## config.mk

```make
export PLATFORM = ihp-sg13g2
export DESIGN_NAME = dcache
export DESIGN_NICKNAME = d
export VERILOG_FILES = /design/src/rtl/dcache.sv
export SDC_FILE = /design/constraint.sdc
export NUM_CORES = 1
export LEC_CHECK = 0
export BUFFER_PORTS_ARGS = -buffer_cell sg13g2_buf_2
export CAP_MARGIN = 30
export CORE_UTILIZATION = 59
export DETAILED_ROUTE_END_ITERATION = 12
export PLACE_DENSITY = 0.81
export RECOVER_POWER = 100
export SLEW_MARGIN = 20
export SYNTH_ARGS = -nofsm -noshare
export SYNTH_HDL_FRONTEND = slang
export SYNTH_SLANG_ARGS = --single-unit
```

## constraint.sdc

```tcl
create_clock -name CLK -period 5.35 [get_ports CLK]
set_clock_uncertainty 0.2 [all_clocks]
set_input_delay 0.535 -clock CLK [delete_from_list [all_inputs] [get_ports CLK]]
set_output_delay 0.535 -clock CLK [all_outputs]
set_load 0.02 [all_outputs]
```

## src/rtl/dcache.sv

```systemverilog
// dcache: direct-mapped, write-back, write-allocate data cache, one word per frame.
// A miss writes back a dirty victim first, then fills. halt flushes every dirty
// frame in index order and parks the cache with flushed=1 until reset.
module dcache #(
    parameter int SETS = 16
) (
    input  logic        CLK,
    input  logic        nRST,
    input  logic        halt,
    input  logic        dmemREN,
    input  logic        dmemWEN,
    input  logic [31:0] dmemaddr,
    input  logic [31:0] dmemstore,
    output logic        dhit,
    output logic [31:0] dmemload,
    output logic        flushed,
    output logic        dREN,
    output logic        dWEN,
    output logic [31:0] daddr,
    output logic [31:0] dstore,
    input  logic        dwait,
    input  logic [31:0] dload
);
    localparam int IDX  = $clog2(SETS);
    localparam int TAGW = 30 - IDX;

    localparam logic [2:0] IDLE   = 3'd0;
    localparam logic [2:0] WB     = 3'd1;
    localparam logic [2:0] FILL   = 3'd2;
    localparam logic [2:0] FLUSH  = 3'd3;
    localparam logic [2:0] HALTED = 3'd4;

    logic [2:0]      state_q, state_d;
    logic [IDX-1:0]  fidx_q, fidx_d;
    logic [SETS-1:0] valid_q, dirty_q;
    logic [TAGW-1:0] tag_q  [SETS];
    logic [31:0]     data_q [SETS];

    logic [IDX-1:0]  idx, clean_idx;
    logic [TAGW-1:0] tag;
    logic            hit, victim_dirty, flush_dirty;
    logic            store_en, fill_en, clean_en;
    logic            unused_addr_bits;

    // Request decode; the low two address bits are a byte offset and carry no meaning here.
    assign idx              = dmemaddr[IDX+1:2];
    assign tag              = dmemaddr[31:IDX+2];
    assign hit              = valid_q[idx] && (tag_q[idx] == tag);
    assign victim_dirty     = valid_q[idx] && dirty_q[idx];
    assign flush_dirty      = valid_q[fidx_q] && dirty_q[fidx_q];
    assign unused_addr_bits = ^dmemaddr[1:0];

    // Next state, datapath response and memory-side request, all from the current state.
    always_comb begin
        state_d   = state_q;
        fidx_d    = fidx_q;
        dhit      = 1'b0;
        dmemload  = '0;
        dREN      = 1'b0;
        dWEN      = 1'b0;
        daddr     = '0;
        dstore    = '0;
        store_en  = 1'b0;
        fill_en   = 1'b0;
        clean_en  = 1'b0;
        clean_idx = idx;
        case (state_q)
            IDLE: begin
                if (halt) begin
                    state_d = FLUSH;
                    fidx_d  = '0;
                end else if (dmemWEN) begin
                    // Writes win over simultaneous reads; a clean or empty victim is simply overwritten.
                    if (hit || !victim_dirty) begin
                        dhit     = 1'b1;
                        dmemload = data_q[idx];
                        store_en = 1'b1;
                    end else begin
                        state_d = WB;
                    end
                end else if (dmemREN) begin
                    if (hit) begin
                        dhit     = 1'b1;
                        dmemload = data_q[idx];
                    end else if (victim_dirty) begin
                        state_d = WB;
                    end else begin
                        state_d = FILL;
                    end
                end
            end
            WB: begin
                dWEN   = 1'b1;
                daddr  = {tag_q[idx], idx, 2'b00};
                dstore = data_q[idx];
                if (!dwait) begin
                    clean_en = 1'b1;
                    // A pending write re-enters IDLE and installs through the clean path.
                    state_d  = (!dmemWEN && dmemREN) ? FILL : IDLE;
                end
            end
            FILL: begin
                dREN  = 1'b1;
                daddr = {dmemaddr[31:2], 2'b00};
                if (!dwait) begin
                    fill_en = 1'b1;
                    state_d = IDLE;
                end
            end
            FLUSH: begin
                clean_idx = fidx_q;
                if (flush_dirty) begin
                    dWEN   = 1'b1;
                    daddr  = {tag_q[fidx_q], fidx_q, 2'b00};
                    dstore = data_q[fidx_q];
                end
                // Clean frames step in one cycle; dirty ones wait for their write to land.
                if (!flush_dirty || !dwait) begin
                    clean_en = flush_dirty;
                    if (&fidx_q) begin
                        state_d = HALTED;
                    end else begin
                        fidx_d = fidx_q + IDX'(1);
                    end
                end
            end
            HALTED: state_d = HALTED;
            default: state_d = IDLE;
        endcase
        flushed = (state_q == HALTED);
    end

    // Controller state and flush scan index.
    always_ff @(posedge CLK or negedge nRST) begin
        if (!nRST) begin
            state_q <= IDLE;
            fidx_q  <= '0;
        end else begin
            state_q <= state_d;
            fidx_q  <= fidx_d;
        end
    end

    // Frame status bits; reset invalidates everything and drops dirty data.
    always_ff @(posedge CLK or negedge nRST) begin
        if (!nRST) begin
            valid_q <= '0;
            dirty_q <= '0;
        end else begin
            if (store_en) begin
                valid_q[idx] <= 1'b1;
                dirty_q[idx] <= 1'b1;
            end
            if (fill_en) begin
                valid_q[idx] <= 1'b1;
                dirty_q[idx] <= 1'b0;
            end
            if (clean_en) begin
                dirty_q[clean_idx] <= 1'b0;
            end
        end
    end

    // Tag and data storage; contents are qualified by valid so they need no reset.
    always_ff @(posedge CLK) begin
        if (store_en) begin
            tag_q[idx]  <= tag;
            data_q[idx] <= dmemstore;
        end
        if (fill_en) begin
            tag_q[idx]  <= tag;
            data_q[idx] <= dload;
        end
    end
endmodule

```

==> reports/metrics.yaml, run 1 <==
status: "finished, violations left"
grt_pass1_vias: 36600
multi_input_area_um2: 45900
max_freq_mhz: 201
worstMarginPinSlew_ns: 1.40
ir_drop_mv: 5.76
io_pins: 202
start_util: 0.596
core_area_um2: 168000
violations: "max-fanout violations"
p_per_area_nw_per_um2: 262
hold_viol: 0
utilization: 0.679
muxShareOfSynthArea: 0.406
synth_area_um2: 100000
taps: 0
cts-buffers-inserted: 170
port_buffers: 197
dr.pass1.iters: 5
cts_hold_buf: 0
clkTransAtPathRegs_ns: 0.02
routed_wl_mm: 205
grt_max_degree: 17
grt_use_total: 0.130
worstSetupStartpoint: "dmemaddr[2]"
critical_path_class: "primary input to flop"
drv_slew: 0
seq_area_frac_synth: 0.473
critPathSlowestCell: "a221oi_1"
min_from: "valid_q[7]$_DFF_PN0_"
cpMostUsedCell: "buf_1"
ys.flop_type: "dfrbpq_1"
wl_per_cell_um: 40.8
synth_simple_gate_area_share: 0.0304
avgSynthCellArea_um2: 27.5
final_cell_mix: "mux2_1, dfrbpq_1, tiehi"
arrival_ns: 5.08
clk_latency_ns: 0.41
worstPathCellList: "buf_1 > buf_8 > buf_1 > buf_1 > buf_1 > buf_1 > mux4_1 > and2_1 > a22oi_1 > a21oi_1 > nor2b_1 > nor4_1 > and3_1 > buf_1 > a221oi_1 > buf_1 > buf_1 > mux2_1"
placed_area_um2: 106000
synth_comb_area_leader: "multiplexers"
die_h_um: 447
fin_nets: 5135
dr.first_iter.drc_count: 2188
final_cell_area_um2: 114000
synthXorXnorAreaFrac: 0.00319
synth_area_leaders: "dfrbpq_1, mux4_1, mux2_1"
post-route-period-util: 0.932
place_hpwl_mm: 152
drv_fanout: 1
ys_ff_latch: 967
p_total_w: 0.0298
setup_ws_ns: 0.363
fp-row-count: 108
globalplace.congestion: 0.503
setup_viol: 0
areaGrowthSynthToFinish_pct: 13.9
grt_first_pass_wirelength_mm: 302
drv_cap: 0
antenna_left: 0
post_cts_resized: 0
mostFrequentLayoutCell: "mux2_1"
crit_path_max_incr_delay_ns: 1.02
min_period_ns: 4.99
path_max_fanout: 8
clockRootBuffer: "buf_16"
r2r-start: "tag_q[15][0]$_DFFE_PP_"
end_kind: "flop"
synth_top_cell_area_share: 0.473
drc: 0
routed_via_density: 6.87
relSlewSlack: 0.441
synth_area_leader_cell: "dfrbpq_1"
synth_cell_type_count: 36
antenna_found_initial: 1
clk_path_buf_depth: 4
yosysWarnings: 1
leakagePower_nw: 4260
dp_slack_ns: 0.413
htreeDepth: 5
tns_ns: 0
cts_tree: "done"
seq_area_um2: 47400
grt_setup_unrepaired: "no"
die_w_um: 447
worst-endpoint-required_ns: 5.44
num_antenna_cells: 0
synth_compound_gate_area_share: 0.0193
clock-sinks: 967
postCtsSetupRepairBufs: 0
fillers: 6930
drive_gt1_frac: 0.0615
hold_class: "flop to flop"
vias: 34600
grt-ovfl-total: 0
start_kind: "primary input"
synthCells: 3645
die-area_um2: 200000
-- path summary, 6_finish.rpt --
check	to	slack, ns	cells past startpoint
hold reg to reg	valid_q[7]$_DFF_PN0_	0.10	1
hold / removal	valid_q[7]$_DFF_PN0_	0.10	1
min in group asynchronous	valid_q[14]$_DFF_PN0_	0.28	1
max in group asynchronous	state_q[2]$_DFFE_PN0P_	3.94	4
setup / recovery	data_q[0][2]$_DFFE_PP_	0.36	18
setup reg to reg	data_q[0][2]$_DFFE_PP_	1.39	11
-- synthesized netlist by cell type (all sizes together), types with 16 or more instances --
library cell,number
mux2,1072
dfrbpq,967
mux4,555
buf,460
nand2,92
a22oi,71
and2,65
inv,54
nor2,45
nand2b,42
a221oi,39
o21ai,33
nand3,25
a21oi,24
and3,18
nor3,16
-- sequential cells by signal (all words and copies together), names as in the netlist --
name     count
state_q      3
dirty_q     16
tag_q      416
fidx_q       4
data_q     512
valid_q     16
-- stage by stage --
step	hold slack [ns]	std cells
4_1_cts	0.0554	5039
2_1_floorplan	0.0659	4573
3_3_place_gp	0.0845	4861
5_1_grt	0.0824	5039
6_report	0.101	5039
3_5_place_dp	0.0864	4861
-- logic make-up after synthesis --
logic type             count (synthesis)
multiplexers                        1627
AO/OA/AOI/OAI                        173
buffers and inverters                514
flip-flops                           967
AND/OR/NAND/NOR                      340
other                                  2
XOR/XNOR                              22
-- layer usage --
metal   vias to the layer above  routed length (um)  part of all wire  global-route usage
Metal1                    17200                   -                 -                   -
Metal2                    16500              105000              0.51               0.313
Metal3                      956               92100              0.45               0.211
Metal4                       16                7860             0.038             0.00454
Metal5                        -                 132           0.00064                   0
-- report_power, final --
group,switching (W),internal (W)
sequential,0.00167,0.0143
combinational,0.00253,0.00421
clock,0.00235,0.00481
-- layout make-up --
class,count,share of cell area
clock buffer,177,0.0704
clock inverter,1,0.0000477
inverter,54,0.00258
multi-input combinational,2162,0.402
sequential,967,0.416
tie,930,0.0592
timing repair buffer,748,0.0498
-- worst max-delay path, delay by kind of cell --
family | cells | cell delay (ns)
buf+inv | 9 | 2.39
simple gates | 4 | 0.40
mux | 2 | 0.55
compound gates | 3 | 1.20
No activity file was read; power rests on OpenSTA's default activity.
==> inputs of run 2 (changes only) <==
--- a/config.mk
+++ b/config.mk
@@ -7,6 +7,8 @@
 export LEC_CHECK = 0
 export BUFFER_PORTS_ARGS = -buffer_cell sg13g2_buf_2
 export CAP_MARGIN = 30
+export CORE_ASPECT_RATIO = 1.5
+export CORE_MARGIN = 24
 export CORE_UTILIZATION = 59
 export DETAILED_ROUTE_END_ITERATION = 12
 export PLACE_DENSITY = 0.81
==> run 2 against run 1 <==
Compared with the run above: the run still ends with max-fanout violations unresolved; core utilization increased by 0.14 points; register-to-register slack improved by 0.31 ns; clock-buffer cell count unchanged; non-clock buffer count increased by 9; cell area about the same; first-iteration DRC count increased by 17%; sequential power about the same; die area increased by 6.3%; critical path type is now primary input to output port; largest power group unchanged.
==> reports/metrics.yaml, run 2 (synthesis results as in run 1) <==
status: "finished, violations left"
violations: "max-fanout violations"
hold_viol: 0  # unchanged
die_w_um: 384  # -14%
clk_path_buf_depth: 4  # unchanged
grt_use_total: 0.127  # -0.00263
areaGrowthSynthToFinish_pct: 14.0  # about the same
clockRootBuffer: "buf_16"
max_freq_mhz: 203  # +1.4%
reg2reg_to: "data_q[11][5]$_DFFE_PP_"
drv_fanout: 1  # unchanged
taps: 0  # unchanged
drive_gt1_frac: 0.0602  # -0.00130
end_kind: "output port"
grt_first_pass_wirelength_mm: 308  # +2.1%
leakagePower_nw: 4220  # -0.88%
antenna_found_initial: 2  # +1
crit_path_max_incr_delay_ns: 0.48  # -0.54 ns
grt_max_degree: 17  # unchanged
largest_register: "data_q"
p_total_w: 0.0299  # +0.29%
dr.pass1.iters: 5  # unchanged
wl_per_cell_um: 42.2  # +3.6%
metal4WireLength_mm: 9.79  # +25%
wl_metal2_mm: 113  # +7.6%
drv_slew: 0  # unchanged
final_cell_mix: "mux2_1, dfrbpq_1, tiehi"
placed_area_um2: 106000  # about the same
min_from: "dirty_q[14]$_DFF_PN0_"
routed_via_density: 6.99  # +1.8%
worstMarginPinSlew_ns: 0.786  # -0.614 ns
r2r-start: "tag_q[1][16]$_DFFE_PP_"
cts_tree: "done"
r2r_slack_ns: 1.70  # +0.31 ns
clkTransAtPathRegs_ns: 0.02  # about the same
p_per_area_nw_per_um2: 262  # +0.25%
post-route-period-util: 0.919  # -0.0127
clk_latency_ns: 0.41  # about the same
rr_worst_depth: 12  # +1
die-area_um2: 212000  # +6.3%
postCtsSetupRepairBufs: 0  # unchanged
io_pins: 202  # unchanged
vias: 35300  # +2.0%
hold_slack_ns: 0.0962  # -0.00475 ns
cts-buffers-inserted: 170  # unchanged
core_area_um2: 168000  # -0.17%
tns_ns: 0  # unchanged
dr.first_iter.drc_count: 2551  # +17%
grt-ovfl-total: 0  # unchanged
globalplace.congestion: 0.516  # +2.5%
hold_class: "flop to flop"
die_h_um: 552  # +24%
setup_viol: 0  # unchanged
largest_registers: "data_q x512, tag_q x416"
fp-row-count: 132  # +22%
place_hpwl_mm: 158  # +3.9%
cp-endpoint: "dmemload[3]"
drc: 0  # unchanged
drv_cap: 0  # unchanged
start_util: 0.597  # +0.00101
metal3_length_mm: 89.9  # -2.4%
final_cell_area_um2: 114000  # about the same
htreeDepth: 5  # unchanged
antenna_left: 0  # unchanged
critPathSlowestCell: "a21o_1"
cts_hold_buf: 0  # unchanged
worst-endpoint-required_ns: 4.62  # -0.82 ns
grt_pass1_vias: 36200  # -1.1%
cpMostUsedCell: "buf_1"
routed_wl_mm: 213  # +3.8%
critical_path_class: "primary input to output port"
port_buffers: 197  # unchanged
ir_drop_mv: 4.25  # -26%
num_antenna_cells: 0  # unchanged
worstSetupStartpoint: "dmemaddr[2]"
clock-sinks: 967  # unchanged
mostFrequentLayoutCell: "mux2_1"
grt_setup_unrepaired: "no"
start_kind: "primary input"
arrival_ns: 4.18  # -0.90 ns
path_max_fanout: 8  # unchanged
min_period_ns: 4.92  # -0.0678 ns
largest_reg_flops: 512  # unchanged
fin_nets: 5144  # +0.18%
relSlewSlack: 0.687  # +0.245
worstPathCellList: "buf_2 > buf_4 > buf_1 > buf_1 > buf_1 > buf_1 > mux4_1 > and2_1 > a22oi_1 > a21oi_1 > nor2b_1 > nor4_1 > and4_1 > a21o_1 > buf_1 > and2_1 > buf_1"
post_cts_resized: 0  # unchanged
==> run 2: worst min-delay path by stage <==
stage	endpoint	slack [ns]	cells past startpoint
6_report	dirty_q[14]$_DFF_PN0_	0.1	2
5_1_grt	tag_q[1][20]$_DFFE_PP_	0.04	2
4_1_cts	tag_q[1][20]$_DFFE_PP_	0.04	2
3_5_place_dp	dirty_q[7]$_DFF_PN0_	0.08	2
3_3_place_gp	dirty_q[14]$_DFF_PN0_	0.08	2
2_1_floorplan	dirty_q[14]$_DFF_PN0_	0.07	2
==> run 2: per-stage QoR <==
step | cells | setup WS, ns | utilization
floorplan | 4573 | 2.27 | -
global placement | 4870 | 0.624 | 0.634
detailed placement | 4870 | 0.584 | 0.634
CTS | 5048 | 0.590 | 0.682
global route | 5048 | 0.220 | 0.680
finish | 5048 | 0.431 | 0.680
==> run 2: layout make-up <==
cell class	instances	area (um2)
Sequential cell	967	47400
Timing Repair Buffer	757	5720
Clock inverter	1	5.44
Inverter	54	294
Clock buffer	177	8030
Fill cell	6998	53600
Tie cell	930	6750
Multi-Input combinational cell	2162	45900
==> run 2: worst max-delay path: cells and delay by family <==
kind            cells  cell delay [ns]
compound gates      3             0.68
buf+inv             8             1.98
mux                 1             0.24
simple gates        5             0.72
==> run 2: power by group <==
group          internal [W]  switching (W)  total [W]
logic               0.00421        0.00264    0.00685
registers            0.0143        0.00168     0.0159
clock network       0.00481        0.00232    0.00714
total                0.0233        0.00664     0.0299
==> run 2: routing by layer <==
metal	vias to the layer above	global-route usage	share of wire
Metal1	17200	-	-
Metal2	17000	0.325	0.53
Metal3	1129	0.193	0.42
Metal4	15	0.00491	0.046
Metal5	-	0	0.00096
==> inputs of run 3 (changes only) <==
--- a/config.mk
+++ b/config.mk
@@ -7,11 +7,13 @@
 export LEC_CHECK = 0
 export BUFFER_PORTS_ARGS = -buffer_cell sg13g2_buf_2
 export CAP_MARGIN = 30
+export CELL_PAD_IN_SITES_DETAIL_PLACEMENT = 1
+export CELL_PAD_IN_SITES_GLOBAL_PLACEMENT = 1
 export CORE_ASPECT_RATIO = 1.5
 export CORE_MARGIN = 24
 export CORE_UTILIZATION = 59
 export DETAILED_ROUTE_END_ITERATION = 12
-export PLACE_DENSITY = 0.81
+export PLACE_DENSITY = 0.91
 export RECOVER_POWER = 100
 export SLEW_MARGIN = 20
 export SYNTH_ARGS = -nofsm -noshare
==> run 3 against run 2 <==
Compared with the run above: cell count is 0.16% higher; die area stayed put; critical path depth stayed put; the run still ends with max-fanout violations unresolved; core utilization is 0.052 points higher; cell area hardly changed; fmax is 1.4% lower; largest cell class unchanged; combinational power is 5.3% higher; routed wire length is 22% higher; sequential share of layout area hardly changed; sequential power hardly changed.
==> reports/metrics.yaml, run 3 (synthesis results as in run 1) <==
status: "finished, violations left"
violations: "max-fanout violations"
globalplace.congestion: 0.511  # -0.97%
cts_tree: "done"
r2r_slack_ns: 1.44  # -0.26 ns
routed_via_density: 7.81  # +12%
setup_viol: 0  # unchanged
leakagePower_nw: 3690  # -13%
htreeDepth: 5  # unchanged
place_hpwl_mm: 172  # +8.9%
worst-endpoint-required_ns: 5.44  # +0.82 ns
r2r-start: "tag_q[13][18]$_DFFE_PP_"
drv_fanout: 1  # unchanged
antenna_found_initial: 0  # -2
grt_setup_unrepaired: "no"
p_int_w: 0.0233  # about the same
holdPathStages: 1  # -1
die_w_um: 384  # unchanged
grt_max_degree: 17  # unchanged
relSlewSlack: 0.537  # -0.149
cts_hold_buf: 0  # unchanged
power_frac_comb: 0.235  # +0.006
largest_register: "data_q"
worstSetupStartpoint: "dmemaddr[2]"
grt-ovfl-total: 0  # unchanged
ir_drop_mv: 11.4  # +170%
clkTransAtPathRegs_ns: 0.02  # about the same
critPathSlowestCell: "a221oi_1"
final_cell_area_um2: 114000  # about the same
drive_gt1_frac: 0.0611  # +0.000894
start_kind: "primary input"
crit_path_max_incr_delay_ns: 0.93  # +0.45 ns
vias: 39500  # +12%
post-route-period-util: 0.933  # +0.0131
metal3_length_mm: 98.6  # +9.6%
max_freq_mhz: 200  # -1.4%
taps: 0  # unchanged
dr.first_iter.drc_count: 3361  # +32%
final_cell_mix: "mux2_1, dfrbpq_1, tiehi"
grt_pass1_vias: 39900  # +10%
die_h_um: 552  # unchanged
placed_area_um2: 106000  # +0.15%
areaGrowthSynthToFinish_pct: 14.1  # about the same
drv_cap: 0  # unchanged
port_buffers: 197  # unchanged
num_antenna_cells: 0  # unchanged
grt_use_total: 0.156  # +0.0284
end_kind: "flop"
post_cts_resized: 0  # unchanged
wl_metal2_mm: 141  # +24%
path_max_fanout: 8  # unchanged
dr.pass1.iters: 5  # unchanged
worstMarginPinSlew_ns: 1.16  # +0.375 ns
die-area_um2: 212000  # unchanged
drv_slew: 0  # unchanged
p_per_area_nw_per_um2: 269  # +2.5%
postCtsSetupRepairBufs: 0  # unchanged
clockRootBuffer: "buf_16"
hold_viol: 0  # unchanged
switching_share: 0.241  # +0.0189
io_pins: 202  # unchanged
grt_first_pass_wirelength_mm: 371  # +20%
cts-buffers-inserted: 170  # unchanged
antenna_left: 0  # unchanged
p_switching_w: 0.00738  # +11%
fin_nets: 5152  # +0.16%
hold_end: "valid_q[14]$_DFF_PN0_"
critical_path_class: "primary input to flop"
fp-row-count: 132  # unchanged
drc: 0  # unchanged
clk_path_buf_depth: 4  # unchanged
worstPathCellList: "buf_2 > buf_1 > buf_1 > buf_1 > buf_1 > mux4_1 > and2_1 > a22oi_1 > nand2_1 > o21ai_1 > nor4_1 > and3_1 > buf_1 > a221oi_1 > buf_1 > buf_1 > mux2_1"
clk_latency_ns: 0.43  # +0.02 ns
arrival_ns: 5.08  # +0.90 ns
min_from: "valid_q[14]$_DFF_PN0_"
routed_wl_mm: 260  # +22%
rr_worst_depth: 12  # unchanged
reg2reg_to: "data_q[11][12]$_DFFE_PP_"
p_clk_frac: 0.237  # about the same
min_period_ns: 4.99  # +0.0703 ns
largest_registers: "data_q x512, tag_q x416"
largest_reg_flops: 512  # unchanged
seqPwrFrac: 0.528  # -0.005
clock-sinks: 967  # unchanged
tns_ns: 0  # unchanged
mostFrequentLayoutCell: "mux2_1"
hold_class: "flop to flop"
wl_per_cell_um: 51.5  # +22%
core_area_um2: 168000  # unchanged
cpMostUsedCell: "buf_1"
metal4WireLength_mm: 20.6  # +110%
start_util: 0.597  # unchanged
==> run 3: worst max path at each step <==
stage | cells past startpoint | end | slack [ns]
after detailed placement | 17 | tag_q[15][19]$_DFFE_PP_ | 0.48
after floorplan | 16 | dmemload[10] | 2.27
after global routing | 17 | dmemload[5] | 0.23
final | 17 | data_q[11][12]$_DFFE_PP_ | 0.36
after global placement | 17 | data_q[15][19]$_DFFE_PP_ | 0.44
after CTS | 17 | dmemload[6] | 0.68
==> run 3: critical path, delay by kind of cell <==
family,cells,cell delay (ns)
buffers and inverters,8,2.37
AOI/OAI and AO/OA,3,1.16
muxes,2,0.54
and+or+nand+nor,4,0.45
==> run 3: final cells by class <==
class | instances | area [um2]
Sequential cell | 967 | 47400
Clock buffer | 177 | 8030
Inverter | 54 | 294
Tie cell | 930 | 6750
Fill cell | 8704 | 53500
Timing Repair Buffer | 765 | 5800
Multi-Input combinational cell | 2162 | 45900
Clock inverter | 1 | 5.44
==> run 3: per-layer routing <==
metal   up-vias  global-route usage  share of wire
Metal1    17200                   -              -
Metal2    20200               0.416           0.54
Metal3     2066               0.208           0.38
Metal4       30              0.0223          0.079
Metal5        -                   0         0.0010
==> run 3: power groups by stage <==
stage          registers (W)  clock network (W)  logic, W
5_1_grt               0.0164            0.00750   0.00760
3_5_place_dp          0.0160                  0   0.00685
4_1_cts               0.0161            0.00722   0.00716
3_3_place_gp          0.0158                  0   0.00663
2_1_floorplan         0.0153                  0   0.00557
6_report              0.0162            0.00727   0.00721
==> run 3: metrics by stage <==
stage,power (W),worst slack [ns],cells,utilization,hold slack [ns]
6_report,0.0307,0.361,5056,0.681,0.119
5_1_grt,0.0315,0.234,5056,0.681,0.0354
4_1_cts,0.0305,0.677,5056,0.683,0.0663
3_5_place_dp,0.0229,0.485,4878,0.635,0.0849
3_3_place_gp,0.0224,0.444,4878,0.635,0.0797
2_1_floorplan,0.0209,2.27,4573,-,0.0659
